This design was run with modified .lib files in place of the original ASAP7 PDK's. Gate delays, capacitances and power were changed (see the excerpt below), so these are not the results of the original ASAP7. The PDK's .lef, .gds and wire RC files are unchanged.

## config.mk

```make
export PLATFORM = asap7
export DESIGN_NAME = instruction_fetch_unit
export DESIGN_NICKNAME = d
export VERILOG_FILES = /design/src/rtl/instruction_fetch_unit.sv
export SDC_FILE = /design/constraint.sdc
export NUM_CORES = 1
export LEC_CHECK = 0
export BC_NLDM_LIB_FILES = /design/modified/asap7sc7p5t_AO_RVT_FF_nldm_211120.lib /design/modified/asap7sc7p5t_INVBUF_RVT_FF_nldm_220122.lib /design/modified/asap7sc7p5t_OA_RVT_FF_nldm_211120.lib /design/modified/asap7sc7p5t_SIMPLE_RVT_FF_nldm_211120.lib /design/modified/asap7sc7p5t_SEQ_RVT_FF_nldm_220123.lib
export BUFFER_PORTS_ARGS = -buffer_cell BUFx2_ASAP7_75t_R
export CORE_MARGIN = 0.5
export CORE_UTILIZATION = 50
export CORNER = BC
export CTS_CLUSTER_DIAMETER = 30
export DETAILED_ROUTE_END_ITERATION = 6
export PLACE_DENSITY = 0.89
export SLEW_MARGIN = 20
export SYNTH_ARGS = -nofsm -noshare
export SYNTH_HDL_FRONTEND = slang
export SYNTH_SLANG_ARGS = --single-unit
```

## constraint.sdc

```tcl
# times in ps, capacitances in fF
create_clock -name clk -period 500 [get_ports clk]
set_clock_uncertainty 5 [all_clocks]
set_input_delay 25 -clock clk [delete_from_list [all_inputs] [get_ports clk]]
set_output_delay 25 -clock clk [all_outputs]
set_load 5 [all_outputs]
```

## src/rtl/instruction_fetch_unit.sv

```systemverilog
// instruction_fetch_unit
// IF stage of the 5-stage MIPS pipeline. Holds the PC, drives the
// combinational instruction memory, and loads the IF/ID pipeline register.
// Handles hazard stalls and jump/branch redirects. A redirect flushes the
// wrong-path fetch by inserting a bubble.
// Optional performance counters are built when FETCH_PERF_CNT_EN is defined.
// In the default build the counter ports are tied to zero.
module instruction_fetch_unit #(
  parameter logic [31:0] RESET_PC  = 32'h00000000,
  parameter logic [31:0] NOP_INSTR = 32'h00000000,
  parameter int          CNT_WIDTH = 32
) (
  input  logic                 clk,
  input  logic                 reset,
  input  logic                 stall,
  input  logic                 branch_taken,
  input  logic [31:0]          branch_target,
  input  logic                 jump,
  input  logic [31:0]          jump_target,
  output logic [31:0]          imem_addr,
  input  logic [31:0]          imem_data,
  output logic [31:0]          if_id_instr,
  output logic [31:0]          if_id_pc_plus4,
  output logic                 if_id_valid,
  output logic [CNT_WIDTH-1:0] fetch_count,
  output logic [CNT_WIDTH-1:0] stall_count,
  output logic [CNT_WIDTH-1:0] flush_count
);

  logic [31:0] r_pc;
  logic [31:0] r_if_id_instr;
  logic [31:0] r_if_id_pc_plus4;
  logic        r_if_id_valid;

  logic [31:0] w_pc_plus4;
  logic [31:0] w_next_pc;
  logic        w_redirect;
  logic        w_capture;
  logic        w_stall_hold;

  assign w_pc_plus4   = r_pc + 32'd4;
  assign w_redirect   = jump | branch_taken;
  assign w_stall_hold = stall & ~w_redirect;
  assign w_capture    = ~w_redirect & ~stall;

  // Select the next PC: jump beats branch, and a redirect beats a stall.
  // Targets are forced to word alignment.
  always_comb begin
    w_next_pc = w_pc_plus4;
    if (jump) begin
      w_next_pc = {jump_target[31:2], 2'b00};
    end else if (branch_taken) begin
      w_next_pc = {branch_target[31:2], 2'b00};
    end else if (stall) begin
      w_next_pc = r_pc;
    end
  end

  // Update the PC and IF/ID register. Reset overrides everything.
  // A redirect flushes IF/ID, and a stall holds both the PC and IF/ID.
  always_ff @(posedge clk) begin
    if (reset) begin
      r_pc             <= RESET_PC;
      r_if_id_instr    <= NOP_INSTR;
      r_if_id_pc_plus4 <= 32'h00000000;
      r_if_id_valid    <= 1'b0;
    end else begin
      r_pc <= w_next_pc;
      if (w_redirect) begin
        r_if_id_instr    <= NOP_INSTR;
        r_if_id_pc_plus4 <= 32'h00000000;
        r_if_id_valid    <= 1'b0;
      end else if (w_capture) begin
        r_if_id_instr    <= imem_data;
        r_if_id_pc_plus4 <= w_pc_plus4;
        r_if_id_valid    <= 1'b1;
      end
    end
  end

  assign imem_addr      = r_pc;
  assign if_id_instr    = r_if_id_instr;
  assign if_id_pc_plus4 = r_if_id_pc_plus4;
  assign if_id_valid    = r_if_id_valid;

`ifdef FETCH_PERF_CNT_EN
  localparam logic [CNT_WIDTH-1:0] CNT_ONE = {{(CNT_WIDTH-1){1'b0}}, 1'b1};

  logic [CNT_WIDTH-1:0] r_fetch_count;
  logic [CNT_WIDTH-1:0] r_stall_count;
  logic [CNT_WIDTH-1:0] r_flush_count;

  // Count captures, pure stalls and redirects. All counters wrap freely.
  always_ff @(posedge clk) begin
    if (reset) begin
      r_fetch_count <= '0;
      r_stall_count <= '0;
      r_flush_count <= '0;
    end else begin
      if (w_capture)    r_fetch_count <= r_fetch_count + CNT_ONE;
      if (w_stall_hold) r_stall_count <= r_stall_count + CNT_ONE;
      if (w_redirect)   r_flush_count <= r_flush_count + CNT_ONE;
    end
  end

  assign fetch_count = r_fetch_count;
  assign stall_count = r_stall_count;
  assign flush_count = r_flush_count;
`else
  assign fetch_count = '0;
  assign stall_count = '0;
  assign flush_count = '0;
`endif

endmodule

```

## asap7_excerpts/config.mk

```make
# From asap7/config.mk (excerpt)
# A value set with ?= is a default, which the design's own settings replace.
export DONT_USE_CELLS          = *x1p*_ASAP7* *xp*_ASAP7*
export DONT_USE_CELLS          += SDF* ICG*
export PLACE_DENSITY ?= 0.60
export MIN_ROUTING_LAYER       ?= M2
export MIN_CLK_ROUTING_LAYER   ?= M4
export MAX_ROUTING_LAYER       ?= M7
```

## asap7_excerpts/tech.lef

```lef
# From asap7/lef/asap7_tech_1x_201209.lef (excerpt)
LAYER M2
  TYPE ROUTING ;
  DIRECTION HORIZONTAL ;
  WIDTH 0.018 ;
  PITCH 0.045 0.036 ;
END M2
LAYER M3
  TYPE ROUTING ;
  DIRECTION VERTICAL ;
  PITCH 0.036 ;
  WIDTH 0.018 ;
END M3
LAYER M4
  TYPE ROUTING ;
  DIRECTION HORIZONTAL ;
  PITCH 0.048 ;
  WIDTH 0.024 ;
END M4
LAYER M5
  TYPE ROUTING ;
  DIRECTION VERTICAL ;
  PITCH 0.048 ;
  WIDTH 0.024 ;
END M5
LAYER M6
  TYPE ROUTING ;
  DIRECTION HORIZONTAL ;
  PITCH 0.064 ;
  WIDTH 0.032 ;
END M6
LAYER M7
  TYPE ROUTING ;
  DIRECTION VERTICAL ;
  PITCH 0.064 ;
  WIDTH 0.032 ;
  TYPE ROUTING ;
  DIRECTION VERTICAL ;
END M7
# From asap7/lef/asap7sc7p5t_28_R_1x_220121a.lef (excerpt)
SITE asap7sc7p5t
  CLASS CORE ;
  SIZE 0.054 BY 0.270 ;
END asap7sc7p5t
```

## asap7_excerpts/setRC.tcl

```tcl
# From asap7/setRC.tcl (excerpt)
# Resistance in kohm and capacitance in fF, per um of wire. Final timing uses extracted values instead.
set_layer_rc -layer M2 -resistance 4.62311E-02 -capacitance 1.84542E-01
set_layer_rc -layer M3 -resistance 3.63251E-02 -capacitance 1.53955E-01
set_layer_rc -layer M4 -resistance 2.03083E-02 -capacitance 1.89434E-01
set_layer_rc -layer M5 -resistance 1.93005E-02 -capacitance 1.71593E-01
set_layer_rc -layer M6 -resistance 1.18619E-02 -capacitance 1.76146E-01
set_layer_rc -layer M7 -resistance 1.25311E-02 -capacitance 1.47030E-01
set_wire_rc -signal -resistance 3.23151E-02 -capacitance 1.73323E-01
set_wire_rc -clock -resistance 5.13971E-02 -capacitance 1.44549E-01
```

## asap7_excerpts/modified/cells.lib

```liberty
/* modified .lib (not the original values) */
/* Excerpt of the modified library that the flow read. It holds, for a selection of cell families,
   the type with the most total area after synthesis of the first run. It also covers part of the
   worst setup path after layout of the first run. Delay tables are given for some arcs of that
   path, cut to the rows and columns near its slews and loads. Where several tables fit an arc's
   edges, the slowest sets its delay; tables that set no delay on this path are left out. The other
   tables are samples, cut to their first index points. All files have the units and conditions of
   the first. Everything else is left out. */
/* /design/modified/asap7sc7p5t_AO_RVT_FF_nldm_211120.lib (modified) */
library (asap7sc7p5t_AO_RVT_FF_nldm_211120) {
  delay_model : table_lookup;
  capacitive_load_unit (1,ff);
  leakage_power_unit : "1pW";
  time_unit : "1ps";
  voltage_unit : "1V";
  input_threshold_pct_fall : 50;
  input_threshold_pct_rise : 50;
  nom_voltage : 0.77;
  output_threshold_pct_fall : 50;
  output_threshold_pct_rise : 50;
  slew_lower_threshold_pct_fall : 10;
  slew_lower_threshold_pct_rise : 10;
  slew_upper_threshold_pct_fall : 90;
  slew_upper_threshold_pct_rise : 90;
  lu_table_template (delay_template_7x7_x1) {
    variable_1 : input_net_transition;
    variable_2 : total_output_net_capacitance;
  }
  cell (AO21x1_ASAP7_75t_R) {
    area : 0.08748;
    leakage_power () {
      value : 94.3174;
    }
    pin (Y) {
      direction : output;
      function : "(A1 * A2) + (B)";
    }
    pin (A1) {
      direction : input;
      capacitance : 0.527007;
    }
    pin (A2) {
      direction : input;
      capacitance : 0.539047;
    }
    pin (B) {
      direction : input;
      capacitance : 0.539294;
    }
  }
  cell (AOI21x1_ASAP7_75t_R) {
    area : 0.11664;
    pin (Y) {
      direction : output;
      function : "(!A1 * !B) + (!A2 * !B)";
      timing () {
        related_pin : "A2";
        timing_sense : negative_unate;
        timing_type : combinational;
        cell_rise (delay_template_7x7_x1) {
          index_1 ("5, 10, 20, 40");
          index_2 ("0.36, 0.72, 1.44");
          values ( \
            "9.33285, 10.6821, 13.3075", \
            "10.9494, 12.3734, 15.0345", \
            "13.2469, 14.9241, 17.9988", \
            "16.5723, 18.5935, 22.3183" \
          );
        }
      }
    }
    pin (A1) {
      direction : input;
      capacitance : 1.05382;
    }
    pin (A2) {
      direction : input;
      capacitance : 0.926304;
    }
    pin (B) {
      direction : input;
      capacitance : 1.05538;
    }
  }
}
/* /design/modified/asap7sc7p5t_INVBUF_RVT_FF_nldm_220122.lib (modified) */
library (asap7sc7p5t_INVBUF_RVT_FF_nldm_211120) {
  lu_table_template (delay_template_7x7_x1) {
    variable_1 : input_net_transition;
    variable_2 : total_output_net_capacitance;
  }
  power_lut_template (power_template_7x7_x1) {
    variable_1 : input_transition_time;
    variable_2 : total_output_net_capacitance;
  }
  cell (BUFx2_ASAP7_75t_R) {
    area : 0.0729;
    leakage_power () {
      value : 120.9;
    }
    pin (Y) {
      direction : output;
      function : "A";
      timing () {
        related_pin : "A";
        timing_sense : positive_unate;
        timing_type : combinational;
        cell_rise (delay_template_7x7_x1) {
          index_1 ("5, 10");
          index_2 ("1.44, 2.88");
          values ( \
            "13.603, 16.0545", \
            "15.2375, 17.6828" \
          );
        }
      }
      internal_power () {
        related_pin : "A";
        rise_power (power_template_7x7_x1) {
          index_1 ("5, 10, 20");
          index_2 ("1.44, 2.88, 5.76");
          values ( \
            "0.232066, 0.242657, 0.253897", \
            "0.22512, 0.234341, 0.245042", \
            "0.219222, 0.225665, 0.231397" \
          );
        }
      }
    }
    pin (A) {
      direction : input;
      capacitance : 0.444322;
    }
  }
  cell (INVx1_ASAP7_75t_R) {
    area : 0.04374;
    leakage_power () {
      value : 66.2109;
    }
    pin (Y) {
      direction : output;
      function : "!A";
      timing () {
        related_pin : "A";
        timing_sense : negative_unate;
        timing_type : combinational;
        cell_rise (delay_template_7x7_x1) {
          index_1 ("5, 10, 20");
          index_2 ("0.72, 1.44");
          values ( \
            "4.58177, 6.32393", \
            "5.88563, 7.80744", \
            "7.73084, 10.2836" \
          );
        }
      }
    }
    pin (A) {
      direction : input;
      capacitance : 0.622182;
    }
  }
}
/* /design/modified/asap7sc7p5t_OA_RVT_FF_nldm_211120.lib (modified) */
library (asap7sc7p5t_OA_RVT_FF_nldm_211120) {
  lu_table_template (delay_template_7x7_x1) {
    variable_1 : input_net_transition;
    variable_2 : total_output_net_capacitance;
  }
  power_lut_template (power_template_7x7_x1) {
    variable_1 : input_transition_time;
    variable_2 : total_output_net_capacitance;
  }
  cell (OA211x2_ASAP7_75t_R) {
    area : 0.11664;
    leakage_power () {
      value : 156.015;
    }
    pin (Y) {
      direction : output;
      function : "(A1 * B * C) + (A2 * B * C)";
      timing () {
        related_pin : "A1";
        timing_sense : positive_unate;
        timing_type : combinational;
        cell_rise (delay_template_7x7_x1) {
          index_1 ("5, 10");
          index_2 ("1.44, 2.88");
          values ( \
            "16.6487, 19.1294", \
            "17.8697, 20.268" \
          );
        }
      }
      internal_power () {
        related_pin : "C";
        when : "(!A1 * A2 * B)";
        rise_power (power_template_7x7_x1) {
          index_1 ("5, 10, 20");
          index_2 ("1.44, 2.88");
          values ( \
            "0.188659, 0.193591", \
            "0.18691, 0.191675", \
            "0.184738, 0.188764" \
          );
        }
      }
    }
    pin (A1) {
      direction : input;
      capacitance : 0.470814;
    }
    pin (A2) {
      direction : input;
      capacitance : 0.496265;
    }
    pin (B) {
      direction : input;
      capacitance : 0.380205;
    }
    pin (C) {
      direction : input;
      capacitance : 0.389117;
    }
  }
}
/* /design/modified/asap7sc7p5t_SIMPLE_RVT_FF_nldm_211120.lib (modified) */
library (asap7sc7p5t_SIMPLE_RVT_FF_nldm_250407) {
  lu_table_template (delay_template_7x7) {
    variable_1 : input_net_transition;
    variable_2 : total_output_net_capacitance;
  }
  cell (AND2x2_ASAP7_75t_R) {
    area : 0.08748;
    cell_leakage_power : 122.462;
    leakage_power () {
      value : 122.462;
    }
    pin (Y) {
      direction : output;
      function : "(A * B)";
      timing () {
        related_pin : "A";
        timing_sense : positive_unate;
        timing_type : combinational;
        cell_rise (delay_template_7x7) {
          index_1 ("5, 10, 20");
          index_2 ("1.44, 2.88");
          values ( \
            "21.4033, 25.0682", \
            "22.8319, 26.4933", \
            "25.3815, 29.0623" \
          );
        }
      }
    }
    pin (A) {
      direction : input;
      capacitance : 0.412835;
    }
    pin (B) {
      direction : input;
      capacitance : 0.421218;
    }
  }
  cell (NAND2x1_ASAP7_75t_R) {
    area : 0.08748;
    cell_leakage_power : 85.4367;
    leakage_power () {
      value : 85.4367;
    }
    pin (Y) {
      direction : output;
      function : "(!A) + (!B)";
      timing () {
        related_pin : "A";
        timing_sense : negative_unate;
        timing_type : combinational;
        cell_rise (delay_template_7x7) {
          index_1 ("5, 10");
          index_2 ("0.72, 1.44, 2.88");
          values ( \
            "10.5467, 13.2698, 18.563", \
            "12.7758, 15.5152, 20.8444" \
          );
        }
      }
    }
    pin (A) {
      direction : input;
      capacitance : 0.981872;
    }
    pin (B) {
      direction : input;
      capacitance : 0.9833;
    }
  }
  cell (NOR3x1_ASAP7_75t_R) {
    area : 0.16038;
    cell_leakage_power : 69.336;
    leakage_power () {
      value : 69.336;
    }
    pin (Y) {
      direction : output;
      function : "(!A * !B * !C)";
      timing () {
        related_pin : "C";
        timing_sense : negative_unate;
        timing_type : combinational;
        cell_rise (delay_template_7x7) {
          index_1 ("80, 160");
          index_2 ("1.44, 2.88, 5.76");
          values ( \
            "28.0997, 36.2527, 50.4559", \
            "31.8955, 42.566, 60.0196" \
          );
        }
      }
    }
    pin (A) {
      direction : input;
      capacitance : 1.37782;
    }
    pin (B) {
      direction : input;
      capacitance : 1.34063;
    }
    pin (C) {
      direction : input;
      capacitance : 1.30291;
    }
  }
  cell (OR3x1_ASAP7_75t_R) {
    area : 0.08748;
    cell_leakage_power : 115.763;
    leakage_power () {
      value : 115.763;
    }
    pin (Y) {
      direction : output;
      function : "(A) + (B) + (C)";
    }
    pin (A) {
      direction : input;
      capacitance : 0.607936;
    }
    pin (B) {
      direction : input;
      capacitance : 0.570264;
    }
    pin (C) {
      direction : input;
      capacitance : 0.601029;
    }
  }
  cell (OR5x1_ASAP7_75t_R) {
    area : 0.11664;
    pin (Y) {
      direction : output;
      function : "(A) + (B) + (C) + (D) + (E)";
      timing () {
        related_pin : "A";
        timing_sense : positive_unate;
        timing_type : combinational;
        cell_fall (delay_template_7x7) {
          index_1 ("20, 40, 80, 160");
          index_2 ("5.76, 11.52");
          values ( \
            "49.2154, 65.2581", \
            "54.7389, 70.8468", \
            "63.0166, 79.4287", \
            "75.4525, 91.7228" \
          );
        }
      }
    }
    pin (A) {
      direction : input;
      capacitance : 0.527626;
    }
    pin (B) {
      direction : input;
      capacitance : 0.485905;
    }
    pin (C) {
      direction : input;
      capacitance : 0.484041;
    }
    pin (D) {
      direction : input;
      capacitance : 0.484418;
    }
    pin (E) {
      direction : input;
      capacitance : 0.522334;
    }
  }
  cell (TIELOx1_ASAP7_75t_R) {
    area : 0.04374;
    cell_leakage_power : 1.46794;
    leakage_power () {
      value : 1.46794;
    }
    pin (L) {
      direction : output;
      function : "0";
    }
  }
  cell (XNOR2x2_ASAP7_75t_R) {
    area : 0.16038;
    cell_leakage_power : 213.024;
    leakage_power () {
      value : 213.024;
    }
    pin (Y) {
      direction : output;
      function : "(A * B) + (!A * !B)";
      timing () {
        related_pin : "B";
        timing_sense : negative_unate;
        timing_type : combinational;
        when : "!A";
        cell_fall (delay_template_7x7) {
          index_1 ("40, 80, 160");
          index_2 ("1.44, 2.88, 5.76");
          values ( \
            "48.8044, 52.9374, 59.7371", \
            "54.7608, 58.8626, 65.6907", \
            "62.5176, 66.6569, 73.5102" \
          );
        }
      }
    }
    pin (A) {
      direction : input;
      capacitance : 1.04977;
    }
    pin (B) {
      direction : input;
      capacitance : 0.98391;
    }
  }
}
/* /design/modified/asap7sc7p5t_SEQ_RVT_FF_nldm_220123.lib (modified) */
library (asap7sc7p5t_SEQ_RVT_FF_nldm_220123) {
  lu_table_template (delay_template_7x7) {
    variable_1 : input_net_transition;
    variable_2 : total_output_net_capacitance;
  }
  power_lut_template (passive_power_template_7x1) {
    variable_1 : input_transition_time;
  }
  cell (DFFHQNx1_ASAP7_75t_R) {
    area : 0.2916;
    leakage_power () {
      value : 310.438;
    }
    pin (QN) {
      direction : output;
      function : "IQN";
      timing () {
        related_pin : "CLK";
        timing_sense : non_unate;
        timing_type : rising_edge;
        cell_fall (delay_template_7x7) {
          index_1 ("5, 10, 20");
          index_2 ("2.88, 5.76, 11.52");
          values ( \
            "54.8665, 66.5617, 86.0681", \
            "56.8854, 68.5793, 88.0663", \
            "60.4625, 72.1602, 91.6872" \
          );
        }
      }
    }
    pin (CLK) {
      direction : input;
      capacitance : 0.370627;
      internal_power () {
        when : "(!D * !QN)";
        fall_power (passive_power_template_7x1) {
          index_1 ("5, 10, 20");
          values ( \
            "0.788333, 0.78197, 0.776306" \
          );
        }
      }
    }
    pin (D) {
      direction : input;
      capacitance : 0.441158;
    }
    ff (IQN,IQNN) {
      clocked_on : "CLK";
      next_state : "!D";
    }
  }
}
```

The following results are with the modified .lib, not the original.
## After elaboration in Yosys (flattened, before gate mapping)

Index checks and enable logic that the tools add are counted.

- Register bits: 97
- Input bits: 101

- Add/subtract/negate cells: 1
- Eq/ne operators: 1
- Multiplexer cells: 3
- Bitwise gates (word level): 4
- Reductions and logical operators: 2

Operator list:

| cell | count |
|---|---|
| $mux 32 | 3 |
| $add 32x3->32 const B | 1 |
| $ne 3x1->1 const B | 1 |
| $reduce_or 3->1 | 1 |
| $not 1->1 | 2 |
| $reduce_or 2->1 | 1 |
| $and 1x1->1 | 1 |
| $or 1x1->1 | 1 |

## Longest topological paths before layout

Gate-level depths: netlist of the first run.

- Word-level depth: 4
- Gate-level depth with buffers: 10
- Mapped depth without buffers: 5

## Worst setup path after synthesis of the first run

No wires, ideal clock.

- Path kind: register -> register
- Start point: reg r_pc[4] (netlist: imem_addr[4])
- End point: reg r_if_id_pc_plus4[25] (netlist: if_id_pc_plus4[25])
- Library setup time: 18.2 ps
- Data arrival time: 242.9 ps
- Data required time: 476.8 ps
- Path slack: 233.9 ps
- Stages on the path, launching flop included: 8
- Buffers on the path: 2
- Path through: DFFHQNx1 -> OR5x1 -> BUFx6f -> OR4x1 -> BUFx6f -> NOR3x1 -> XNOR2x2 -> AOI21x1

- Longest elaborated chain between the ends: 1

Ends and longest elaborated chain:

| what | line | source |
|---|---|---|
| start, declared | 30 | `logic [31:0] r_pc;` |
| start signal, assigned | 68 | `r_pc <= w_next_pc;` |
| $add 32x3->32 | 41 | `assign w_pc_plus4 = r_pc + 32'd4;` |
| end signal, assigned | 75 | `r_if_id_pc_plus4 <= w_pc_plus4;` |
| end, declared | 32 | `logic [31:0] r_if_id_pc_plus4;` |

Every way passes these cells.
A chain may end at the register's enable or synchronous reset.

## Worst setup path after layout of the first run

- Start point: reg r_pc[2] (netlist: imem_addr[2])
- End point: reg r_if_id_pc_plus4[25] (netlist: if_id_pc_plus4[25])

Same word-level chain as after synthesis.

## Use of the excerpt's cells after synthesis of the first run

Cells by type:

| library cell | count | area (µm²) |
|---|---|---|
| DFFHQNx1 | 93 | 27.119 |
| BUFx2 | 198 | 14.434 |
| OA211x2 | 69 | 8.048 |
| INVx1 | 107 | 4.680 |
| NAND2x1 | 50 | 4.374 |
| OR3x1 | 35 | 3.062 |
| AO21x1 | 34 | 2.974 |
| AOI21x1 | 19 | 2.216 |
| XNOR2x2 | 9 | 1.443 |
| AND2x2 | 15 | 1.312 |
| NOR3x1 | 5 | 0.802 |
| OR5x1 | 4 | 0.467 |
| TIELOx1 | 1 | 0.044 |
| other types (23) | 132 | 15.863 |
| all cells | 771 | 86.838 |

## Slew, load and delay along the final worst setup path of the first run

Loads are pin plus wire capacitance. Wire resistance can move a delay away from a plain table lookup.

- Path kind: register -> register
- Clock arrival at the launching flip-flop: 49.3 ps

Arcs:

| library cell | timing arc | edges | input wire delay (ps) | slew at the input (ps) | fanout | load capacitance (fF) | cell delay (ps) |
|---|---|---|---|---|---|---|---|
| DFFHQNx1 | CLK->QN | rise->fall | 0.0 | 19.1 | 7 | 6.33 | 73.3 |
| OR5x1 | A->Y | fall->fall | 1.0 | 55.9 | 11 | 10.71 | 69.5 |
| OR4x1 | A->Y | fall->fall | 3.6 | 73.2 | 16 | 15.62 | 81.0 |
| NOR3x1 | C->Y | fall->rise | 4.1 | 97.5 | 3 | 3.08 | 38.6 |
| XNOR2x2 | B->Y | rise->fall | 0.4 | 59.2 | 1 | 1.06 | 50.5 |
| AOI21x1 | A2->Y | fall->rise | 0.1 | 13.6 | 1 | 0.60 | 12.8 |

- Data arrival time: 384.4 ps
- Data required time: 529.5 ps
- Path slack: 145.2 ps

The following results are with the modified .lib, not the original.
==> metrics list, run 1 <==
- Status: finished clean
- Final setup margin: 145 ps
* Global routing usage summed across all routing layers: 12.5%
* Clock tree from TritonCTS: built
* Number of placement rows: 48
* Main synth FF type: DFFHQNx1
- After synthesis the netlist holds a flip-flop and latch count of 93.
- Routed wirelength normalized by instance count: 1.99 microns
- First-pass GRT wire length: 3.13 mm
* Switching Fraction: 31.4%
- On the final layout, the worst hold slack is 2.39 ps.
- Buffers on Ports: 189
- STA classifies the critical path startpoint as a register.
* Required @ worst endpoint: 530 ps
- After clock tree synthesis, the clock-pin slew on the worst setup and hold paths is 20 ps.
- Top fanout value on the critical path: 16
- At the worst endpoint, the arrival time is 384 ps.
- Of the total power, the clock network draws 20.8%.
- TritonCTS created 9 clock buffers.
* Worst hold path depth: 4
- Maximum level of the CTS H-tree: 3
- Residual antenna-violating net count after detailed routing: 0
- Of all flip-flops after synthesis, the portion carrying an async set or reset was 0%.
* Max transition margin: 26.7%
* Vias/cell: 6.78
* Clock sinks: 93
- The first TritonRoute pass finished after 4 iterations.
- Post-detailed-routing wire length: 2.11 mm
* Part of the total power dissipated in combinational logic: 28.2%
- Setup repair after global routing left no endpoint under its margin.
- Summed instance area of the synthesized netlist: 86.8 sq um
- The worst register-to-register path ends at if_id_pc_plus4[25].
- The multi-input combinational cells in the finished layout cover a total of 39.0 sq um.
- Count of instances resized after the clock tree is built: 0
- The min-delay analysis places its worst path in the category input port to register.
- Count of endpoints failing setup in the final report: 0
- In this run the vertical extent of the chip is 14.2 microns.
- Part of the total power dissipated in sequential elements: 51.1%
- Clock period minus worst slack: 355 ps
- Count of mapped cells out of synthesis: 771
- Diodes inserted: 0
- Total overflow reported by the global router: 0
* Final count of pins violating max slew: 0
- For this design the ratio of total power to cell area is 6490 nW/um^2.
- The die is 14.2 microns wide.
- Clock Root Buffer: BUFx4
- Vias in the first global route: 6561
- For hold timing, the worst endpoint is imem_addr[30].
* Count of synthesis-stage warnings from yosys: 1
* Floorplan core area: 170 sq um
- The worst setup path is captured at a register.
* Starting DRC count in detailed routing: 235
- Max-cap violations in this run came to 0.
* Number of endpoints with negative hold slack in the final report: 0
- Tracing the worst setup path back leads to its startpoint at imem_addr[2].
- In the final layout, flip-flops and latches occupy 27.1 sq um.
* Layout fillers: 882
- The startpoint identified for the worst register-to-register timing path is imem_addr[2].
* Pin count of the biggest net entering global routing: 78
- For the worst-skew pair, the clock arrives at the later sink with an insertion delay of 50 ps.
* Leakage power of the design: 90.3 nW
- Internal power comes to 0.446 mW.
* Worst setup slack after placement: 158 ps
* Effective utilization at floorplan: 51.1%
- Cells with a size suffix above 1 make up 46.0% of the layout.
- Area growth from synthesis to layout: 15.4%
- Layout net count: 1056
* Number of different library cells in the post-synthesis netlist: 36
- DRC violation count after routing: 0
- Sequential elements use 31.2% of the synthesized area.
- Die footprint: 201 sq um
- The HPWL after detailed placement is 1.40 mm.
- In this run the biggest area consumer among cell types represents 31.2% of the synthesized area.
- The average instance in the mapped netlist occupies 0.113 sq um.
* Hold Crit Start: branch_target[30]
- Crit share post-route: 71.0%
- Across the VDD grid, the largest voltage drop is 0.00185 V.
- Routability cong.: 0.590
- Type of the worst setup path: register to register
- Total number of vias: 7161
* Fmax achieved: 2820 MHz
* Switching power of the nets: 0.204 mW
* Top post-synthesis cells by area: DFFHQNx1 31%, BUFx2 17%, OA211x2 9.3%
* Tightest Pin Transition: 235 ps
* I/O pin total: 294
- Bufs on Longest Clock Path: 2
- In the final timing run, aggregate negative setup slack is 0 ps.
* Slack of the worst reg-to-reg path: 145 ps
- The number of cells on the worst reg-to-reg path is 5.
- Summed over all instances, the cell type with the most area after synthesis is DFFHQNx1.
[worst max-delay path, cell delays in order, from the launching register on]
cell and delay, ps:
DFFHQNx1 73, OR5x1 70, OR4x1 81, NOR3x1 39
XNOR2x2 51, AOI21x1 13
[how the worst max path moves through the flow]
stage                    endpoint  slack [ps]  depth (start not counted)
5_1_grt        if_id_pc_plus4[25]         139                          5
4_1_cts        if_id_pc_plus4[25]         152                          5
3_3_place_gp   if_id_pc_plus4[25]         160                          5
2_1_floorplan  if_id_pc_plus4[25]         234                          7
6_report       if_id_pc_plus4[25]         145                          5
3_5_place_dp   if_id_pc_plus4[25]         158                          5
[metrics by stage]
step           power (mW)  utilization (%)  cells  instance area (sq um)
6_report            0.650             58.9   1056                    100
5_1_grt             0.666             58.9   1056                    100
4_1_cts             0.648             58.8   1054                    100
3_5_place_dp        0.507             54.1    948                   92.1
3_3_place_gp        0.506             54.1    948                   92.1
2_1_floorplan       0.492                -    870                   91.2
[power groups by stage]
stage / sequential, mW / combinational [mW] / clock [mW]
after detailed placement: 0.343 / 0.164 / 0
after global placement: 0.343 / 0.163 / 0
after floorplan: 0.338 / 0.155 / 0
after CTS: 0.332 / 0.180 / 0.136
after global routing: 0.333 / 0.189 / 0.145
final: 0.332 / 0.183 / 0.135
[cell families after synthesis]
kind of cell              synth area share [%]
AOI/OAI and AO/OA                         26.2
xor gates and xnor gates                  2.84
buffers and inverters                     23.8
DFF                                       31.2
other                                   0.0504
and+or+nand+nor                           15.8
[cell type report]
cell class	instances	share of cell area, %
clock inverters	7	0.509
repair buffers	285	20.8
inverters	107	4.67
multi-input cells	359	38.9
flip-flops and latches	93	27.1
well taps	96	2.79
clock buffers	9	0.916
tie cells	100	4.36
[registers in the layout (all words and copies together), names as in the netlist]
register,flops
if_id_instr,32
if_id_pc_plus4,30
if_id_valid,1
imem_addr,30
[synthesized netlist by cell type, types with 8 or more instances]
master / number
AO221x1: 8
OA211x2: 69
NOR2x1: 9
OR3x1: 35
OR2x2: 10
OAI21x1: 13
OA21x2: 26
INVx1: 107
AO21x1: 34
AOI21x1: 19
XNOR2x2: 9
DFFHQNx1: 93
AND2x2: 15
OR4x1: 15
BUFx2: 198
NAND2x1: 50
[routing by layer]
layer / track usage (%) / vias to the layer above / wire length (microns)
M1: - / 2666 / -
M2: 28.3 / 3564 / 703
M3: 24.5 / 737 / 966
M4: 3.99 / 186 / 327
M5: 4.07 / 4 / 106
M6: 0 / 4 / 0
M7: 0 / - / 2
[placed cells by master (no fill, tap or decap), types with 13 or more instances in the layout]
master    Yosys  layout
AND2x2       15      15
NAND2x1      50      50
INVx1       107     107
OR4x1        15      15
BUFx2       198     281
AO21x1       34      34
DFFHQNx1     93      93
OA21x2       26      26
OAI21x1      13      13
TIELOx1       1     100
OA211x2      69      69
OR3x1        35      35
AOI21x1      19      19
[what timing repair did]
action | CTS | global route
setup buffers | 0 | 0
hold endpoints to repair | 52 | 2
hold buffers | 90 | 2
Note: power is estimated with default switching activity, not from simulation.
==> run 2: changes to the inputs <==
- CORE_UTILIZATION: 50 -> 45
- PLACE_DENSITY: 0.89 -> 0.85
- clock period: 500 -> 300 ps (I/O delays scaled with it)
The following results are with the modified .lib, not the original.
==> run 2 against run 1 <==
Net effect:
- core utilization fell by 2.1 points
- global-route usage decreased by 0.56 points
- final area grew 8.0%
- via count is 4.7% higher
- worst setup slack got worse by 120 ps
- sequential share of layout area decreased by 2.0 points
- wire length grew 4.8%
- critical endpoint is now imem_addr[30]
- critical path depth up 2
==> metrics list, run 2 (same netlist as run 1, synthesis figures left out) <==
* Worst Setup End Kind: register (unchanged)
- The fraction of the core area covered by cells at the end of the flow was 56.9% (was 58.9%).
- Counting stages on the worst path, the most repeated cell is OR4x1.
- The count of inserted antenna diode cells is 0 (unchanged).
- Worst hold path depth: 5 (was 4)
- The number of remaining DRC errors came to 0 (unchanged).
* Clock tree from TritonCTS: built (unchanged)
* Top library cells by usage in the layout, fill and taps aside: 351 x BUFx2, 107 x INVx1, 100 x TIELOx1, 93 x DFFHQNx1, 69 x OA211x2 (was 281 x BUFx2, 107 x INVx1, 100 x TIELOx1, 93 x DFFHQNx1, 69 x OA211x2)
- The number of I/O pins came to 294 (unchanged).
- Number of placement rows: 51 (was 48)
- Die boundary height: 14.9 microns (was 14.2 microns)
- The fill cell total of the finished layout was 925 (was 882).
* Worst reg2reg endpoint: imem_addr[30] (was if_id_pc_plus4[25])
- Final count of pins violating max slew: 0 (unchanged)
- Share of layout cells above drive strength 1: 50.9% (was 46.0%)
- The number of global-route vias before repair was 7267 (was 6561).
- Max transition margin: 60.7% (was 26.7%)
- Type of the worst setup path: register to register (unchanged)
- Area growth from synthesis to layout: 24.6% (was 15.4%)
* Flip-flop count of the largest register after layout: 32 (unchanged)
- The final worst-path cycle share came to 91.4% (was 71.0%).
- The clock root buffer was BUFx4 (unchanged).
* Count of instances resized after the clock tree is built: 0 (unchanged)
- Cell-by-cell trace of the critical path: OR4x1 -> BUFx3 -> OR4x1 -> NOR2x1 -> XNOR2x2 -> AOI21x1 -> BUFx2 (was OR5x1 -> OR4x1 -> NOR3x1 -> XNOR2x2 -> AOI21x1).
* Hold Crit Start: branch_target[29] (was branch_target[30])
* Maxcap violations: 0 (unchanged)
- The filler-free cell count of the finished design is 1156 (was 1056).
- Most common cell after layout, fill and taps aside: BUFx2 (unchanged)
- Status: finished clean (unchanged)
- Power per cell area: 10800 nW/um^2 (was 6490 nW/um^2)
* Starting DRC count in detailed routing: 160 (was 235)
- Global routing usage summed across all routing layers: 11.9% (was 12.5%)
* Fmax achieved: 3650 MHz (was 2820 MHz)
- The cell type of the slowest stage on the worst timing path was DFFHQNx1 (was OR4x1).
- Floorplan core area: 190 sq um (was 170 sq um)
- The terminating pin of the worst hold path is imem_addr[29] (was imem_addr[30]).
- Pin count of the biggest net entering global routing: 54 (was 78)
- The largest buffer count on any clock path is 2 (unchanged).
- The critical path startpoint category was a register (unchanged).
* DPL Wire Length: 1.51 mm (was 1.40 mm)
* Effective utilization at floorplan: 45.6% (was 51.1%)
- Post-cts hold buffer count: 159 (was 90)
* Number of instances in the placed design: 979 (was 948)
- Required @ worst endpoint: 337 ps (was 530 ps)
- The worst-case hold slack came to 0.821 ps (was 2.39 ps).
- Path class of the lowest-slack min-delay path: input port to register (unchanged)
- The total setup violations reported at the end of the flow is 0 (unchanged).
* Worst ir drop on vdd: 0.00317 V (was 0.00185 V)
- Routability cong.: 0.570 (was 0.590)
* Tightest Pin Transition: 126 ps (was 235 ps)
* Top fanout value on the critical path: 6 (was 16)
- The leakage dissipation came to 99.7 nW (was 90.3 nW).
- Clock period minus worst slack: 274 ps (was 355 ps)
- First-pass GRT wire length: 3.47 mm (was 3.13 mm)
- Buffers on Ports: 189 (unchanged)
- The number of clock sinks is 93 (unchanged).
- Setup total negative slack: 0 ps (unchanged)
* Routed wirelength normalized by instance count: 1.91 microns (was 1.99 microns)
- 1st-pass router iterations: 4 (unchanged)
- Number of endpoints with negative hold slack in the final report: 0 (unchanged)
* Residual antenna-violating net count after detailed routing: 0 (unchanged)
* Overall Power: 1.17 mW (was 0.650 mW)
- Maximum level of the CTS H-tree: 3 (unchanged)
* CTS Buf Count: 9 (unchanged)
* Layout net count: 1151 (was 1056)
- The start of the worst register-to-register path is imem_addr[8] (was imem_addr[2]).
- The total via count in the routed design is 7494 (was 7161).
- The total grt overflow is 0 (unchanged).
- Worst skew pair latency: 50 ps (about the same)
* Number of buffers inserted by post-CTS setup repair: 0 (unchanged)
* Slack of the worst reg-to-reg path: 26 ps (was 145 ps)
- Reg clk slew, reported paths: 19 ps (was 20 ps)
- Arrival time of the worst setup path: 311 ps (was 384 ps)
- Vias/cell: 6.48 (was 6.78)
* Horizontal die dimension: 14.9 microns (was 14.2 microns)
- The cell count of the worst reg-to-reg path was 7 (was 5).
- Die footprint: 222 sq um (was 201 sq um)
- Unrepaired setup endpoints after global routing: no (unchanged)
* Post-detailed-routing wire length: 2.21 mm (was 2.11 mm)
* Maximum single-stage delay on the critical path: 61 ps (was 81 ps)
## run 2: cell types whose count changed in the layout (fill, tap and decap cells not counted)
cell,before,now
BUFx12,0,3
BUFx2,281,351
BUFx3,4,28
BUFx6f,0,1
BUFx8,0,1
INVx2,3,2
INVx3,1,0
INVx4,3,0
## run 2: worst max-delay path by stage
stage                             from            endpoint  depth (start not counted)
after detailed placement          jump       imem_addr[13]                          6
after CTS                 imem_addr[8]       imem_addr[30]                          7
after floorplan           imem_addr[4]  if_id_pc_plus4[25]                          7
after global placement            jump       imem_addr[13]                          6
after global routing      imem_addr[8]       imem_addr[30]                          7
final                     imem_addr[8]       imem_addr[30]                          7
## run 2: routing by layer
metal  global-route usage (%)  vias to the layer above  part of all wire [%]  wire length, microns
M5                       4.18                        0                   5.0                   110
M1                          -                     2857                     -                     -
M6                          0                        0                     0                     0
M3                       23.2                      704                    46                  1020
M2                       27.1                     3752                    36                   803
M4                       3.88                      181                    13                   276
M7                          0                        -                     0                     0
## run 2: where the power goes
group	switching [mW]	leakage, nW	internal (mW)
registers	0.0163	31.2	0.530
logic	0.191	66.2	0.148
clock network	0.126	2.25	0.160
## run 2: layout make-up
| cell class | count | area [sq um] | area share, % |
|---|---|---|---|
| flip-flops and latches | 93 | 27.1 | 25.1 |
| inverters | 107 | 4.68 | 4.32 |
| clock buffers | 13 | 1.79 | 1.66 |
| tie cells | 100 | 4.37 | 4.04 |
| repair buffers | 380 | 28.2 | 26.0 |
| clock inverters | 2 | 0.117 | 0.108 |
| multi-input cells | 359 | 39.0 | 36.0 |
| well taps | 102 | 2.97 | 2.75 |
## run 2: worst max-delay path, delay by kind of cell (launching register included)
kind | cells | cell delay [ps]
simple gates | 3 | 102
xor+xnor | 1 | 49
compound gates | 1 | 12
flops | 1 | 61
buf+inv | 2 | 37
## run 2: per-stage QoR
stage / setup WS (ps) / cell area (sq um)
global placement: 31.6 / 94.5
finish: 25.9 / 108
floorplan: 33.9 / 91.2
detailed placement: 32.2 / 94.5
CTS: 26.6 / 108
global route: 17.6 / 108
==> run 3: changes to the inputs <==
- ABC_AREA: unset -> 1
- CORE_UTILIZATION: 45 -> 46
The following results are with the modified .lib, not the original.
==> run 3 against run 2 <==
Net effect:
- final cell count increased by 20%
- clock power is 19% lower
- non-clock buffer count rose by 32
- core utilization rose by 3.7 points
- critical path depth rose by 3
- hold slack better by 1.3 ps
- final area increased by 11%
- sequential power is 1% higher
- worst setup slack worse by 17 ps
- maximum frequency down 5.9%
- largest cell class unchanged
- largest power group unchanged
==> metrics list, run 3 <==
- Total number of vias: 8208 (was 7494)
* Count of mapped cells out of synthesis: 905 (was 771)
- The floorplan die area came to 230 sq um (was 222 sq um).
- Worst ir drop on vdd: 0.00240 V (was 0.00317 V)
* Length of routed M3 wiring: 1.20 mm (was 1.02 mm)
* Area share of the largest cell type after synthesis: 29.4% (was 31.2%)
* Routed wirelength normalized by instance count: 1.70 microns (was 1.91 microns)
- The number of I/O pins is 294 (unchanged).
- The fraction of registers with async set or reset after synthesis was 0% (unchanged).
- The start point of the worst hold path was branch_target[3] (was branch_target[29]).
- Part of the total power dissipated in sequential elements: 47.6% (was 46.6%)
- Top library cells by usage in the layout, fill and taps aside: 384 x BUFx2, 251 x INVx1, 116 x AO21x1, 100 x TIELOx1, 97 x OAI21x1 (was 351 x BUFx2, 107 x INVx1, 100 x TIELOx1, 93 x DFFHQNx1, 69 x OA211x2).
- Pin count of the biggest net entering global routing: 42 (was 54)
- The sequential cell area fraction in the yosys report was 29.4% (was 31.2%).
- The cell-internal power was 0.792 mW (was 0.838 mW).
* Number of endpoints with negative hold slack in the final report: 0 (unchanged)
- The highest routed metal layer was M5 (unchanged).
* Part of the total power dissipated in combinational logic: 32.4% (was 28.9%)
- The detailed placement HPWL is 1.54 mm (was 1.51 mm).
* Worst Setup End Kind: register (unchanged)
- The count of warnings emitted by yosys came to 1 (unchanged).
- The number of global-route vias before repair came to 7879 (was 7267).
- The critical path startpoint category was a register (unchanged).
- The fill cell total of the finished layout was 981 (was 925).
- Switching power of the nets: 0.369 mW (was 0.333 mW)
- Most repeated cell in the gate-level netlist after synthesis: INVx1 (was BUFx2)
* Reg clk slew, reported paths: 19 ps (about the same)
- The number of buffers inserted by port buffering came to 189 (unchanged).
- Final count of pins violating max slew: 0 (unchanged)
- The H-tree depth reported by CTS is 3 (unchanged).
- M4 wire length: 259 microns (was 276 microns)
* Crit share post-route: 97.1% (was 91.4%)
- The relative slew slack came to 66.8% (was 60.7%).
- The first-iteration detailed-routing DRC count was 145 (was 160).
- The power per unit of standard cell area is 9690 nW/um^2 (was 10800 nW/um^2).
- Tightest Pin Transition: 106 ps (was 126 ps)
- Floorplan core area: 198 sq um (was 190 sq um)
* Critical register-to-register path startpoint: imem_addr[16] (was imem_addr[8])
- The starting density of the core came to 46.6% (was 45.6%).
- 1st-pass router iterations: 4 (unchanged)
- The worst hold path stage count was 5 (unchanged).
- Overall Power: 1.16 mW (was 1.17 mW)
* Die boundary height: 15.2 microns (was 14.9 microns)
- The data required time of the worst path came to 344 ps (was 337 ps).
- The most frequently used flop master after synthesis is DFFHQNx1 (unchanged).
* Worst Hold Path EP: imem_addr[3] (was imem_addr[29])
* Post-detailed-routing wire length: 2.35 mm (was 2.21 mm)
- The total grt overflow is 0 (unchanged).
- Summed instance area of the synthesized netlist: 92.1 sq um (was 86.8 sq um)
- Status: finished clean (unchanged).
- The most frequent standard cell in the layout excluding fill and tap cells is BUFx2 (unchanged).
- Post-Synthesis Mean Instance Area: 0.102 sq um (was 0.113 sq um)
- The clock period minus final worst setup slack is 291 ps (was 274 ps).
- Fmax achieved: 3430 MHz (was 3650 MHz)
- The number of cell rows was 52 (was 51).
- CTS Buf Count: 9 (unchanged)
* Number of different library cells in the post-synthesis netlist: 30 (was 36)
- Bufs on Longest Clock Path: 2 (unchanged)
* Cell types with the highest counts after synthesis: 251 x INVx1, 142 x BUFx2, 116 x AO21x1, 97 x OAI21x1, 93 x DFFHQNx1 (was 198 x BUFx2, 107 x INVx1, 93 x DFFHQNx1, 69 x OA211x2, 50 x NAND2x1)
- Share of layout cells above drive strength 1: 42.3% (was 50.9%)
- Top post-synthesis cells by area: DFFHQNx1 29%, OAI21x1 12%, INVx1 12% (was DFFHQNx1 31%, BUFx2 17%, OA211x2 9.3%)
* Global routing usage summed across all routing layers: 12.3% (was 11.9%)
* Clock tree from TritonCTS: built (unchanged)
- The switching part of the total power came to 31.8% (was 28.4%).
- The flip-flop count of the largest register, all copies and words added is 32 (unchanged).
* First-pass GRT wire length: 3.65 mm (was 3.47 mm)
* Number of cell instances on the worst register-to-register path: 10 (was 7)
* Worst skew pair latency: 49 ps (was 50 ps)
- Area growth from synthesis to layout: 30.0% (was 24.6%)
- Storage cell area: 27.2 sq um (was 27.1 sq um)
* Clock sinks: 93 (unchanged)
* Diodes inserted: 0 (unchanged)
- The M2 wire length was 800 microns (was 803 microns).
- The clock root buffer is BUFx4 (unchanged).
* Leakage power of the design: 109 nW (was 99.7 nW)
* Setup total negative slack: 0 ps (unchanged)
- The antenna violation net count after detailed routing came to 0 (unchanged).
- The worst flop-to-flop path endpoint was imem_addr[28] (was imem_addr[30]).
- The largest fanout on the critical path is 5 (was 6).
- Part of the total power dissipated in the clock network: 20.0% (was 24.4%)
* Layout net count: 1374 (was 1151)
- Yosys top cell by area: DFFHQNx1 (unchanged)
- The category of the critical setup timing path was register to register (unchanged).
- The final estimated routing congestion in global placement came to 0.566 (was 0.570).
* Horizontal die dimension: 15.2 microns (was 14.9 microns)
* Share of the core filled with cells: 60.5% (was 56.9%)
- The area of the multi-input gates is 42.0 sq um (was 39.0 sq um).
- Maxcap violations: 0 (unchanged)
* Count of endpoints failing setup in the final report: 0 (unchanged)
- Arrival time of the worst setup path: 335 ps (was 311 ps)
* #FFs+latches synth: 93 (unchanged)
- The worst min-delay path category was input port to register (unchanged).
* Slack of the worst reg-to-reg path: 9 ps (was 26 ps)
* Vias/cell: 5.94 (was 6.48)
- DRC violation count after routing: 0 (unchanged)
run 3: worst max path at each step:
stage / start / cells after the start / endpoint
after floorplan: imem_addr[2] / 10 / imem_addr[15]
after global placement: imem_addr[9] / 7 / if_id_pc_plus4[12]
after detailed placement: imem_addr[9] / 7 / if_id_pc_plus4[12]
after CTS: imem_addr[9] / 12 / imem_addr[15]
after global routing: imem_addr[11] / 12 / imem_addr[15]
final: imem_addr[16] / 10 / imem_addr[28]
run 3: what timing repair did:
item | CTS | global route
setup endpoints to repair | 0 | 3
endpoints found under the hold margin | 60 | 0
setup buffers | 0 | 10
gates resized for setup | 0 | 5
hold buffers | 194 | 0
run 3: area by class of cell:
cell class	instances	share of cell area (%)
clock inverter	5	0.280
inverter	254	9.31
tie	100	3.65
sequential	93	22.7
timing repair buffer	412	25.5
multi-input combinational	403	35.1
tap	104	2.53
clock buffer	11	0.974
run 3: through the flow:
step / std cells / instance area [sq um] / hold WS, ps / worst slack [ps]
floorplan: 1004 / 96.5 / 10.4 / 40.1
global placement: 1161 / 103 / 22.3 / 26.9
detailed placement: 1161 / 103 / 22.4 / 22.8
CTS: 1371 / 119 / 0.217 / 4.01
global route: 1382 / 120 / 0.470 / -1.25
finish: 1382 / 120 / 2.13 / 8.57
run 3: routing by layer:
layer	track usage, %	up-vias
M5	3.21	0
M4	2.71	152
M7	0	-
M3	27.3	668
M1	-	3273
M2	26.0	4115
M6	0	0
run 3: critical path, cell delays in order (launching register included):
cell and delay [ps]:
DFFHQNx1 71, NOR2x1 43, NAND2x1 31, NOR2x2 21
NAND2x1 31, NOR3x1 31, OA31x2 20, OAI21x1 7
BUFx2 14, INVx1 4, BUFx2 12
run 3: kinds of logic (layout without fill, tap and decap cells):
group / after synthesis / after routing / synth area share [%]
AO/OA/AOI/OAI: 294 / 294 / 33.1
buffers and inverters: 409 / 682 / 25.0
flip-flops: 93 / 93 / 29.4
AND/OR/NAND/NOR: 95 / 96 / 10.1
XOR/XNOR: 13 / 13 / 2.29
other: 1 / 100 / 0.0475
run 3: power groups by stage:
stage	logic, mW	registers (mW)	clock network, mW
after floorplan	0.281	0.562	0
after global placement	0.308	0.570	0
after detailed placement	0.310	0.570	0
after CTS	0.366	0.552	0.234
after global routing	0.391	0.553	0.246
final	0.376	0.553	0.233
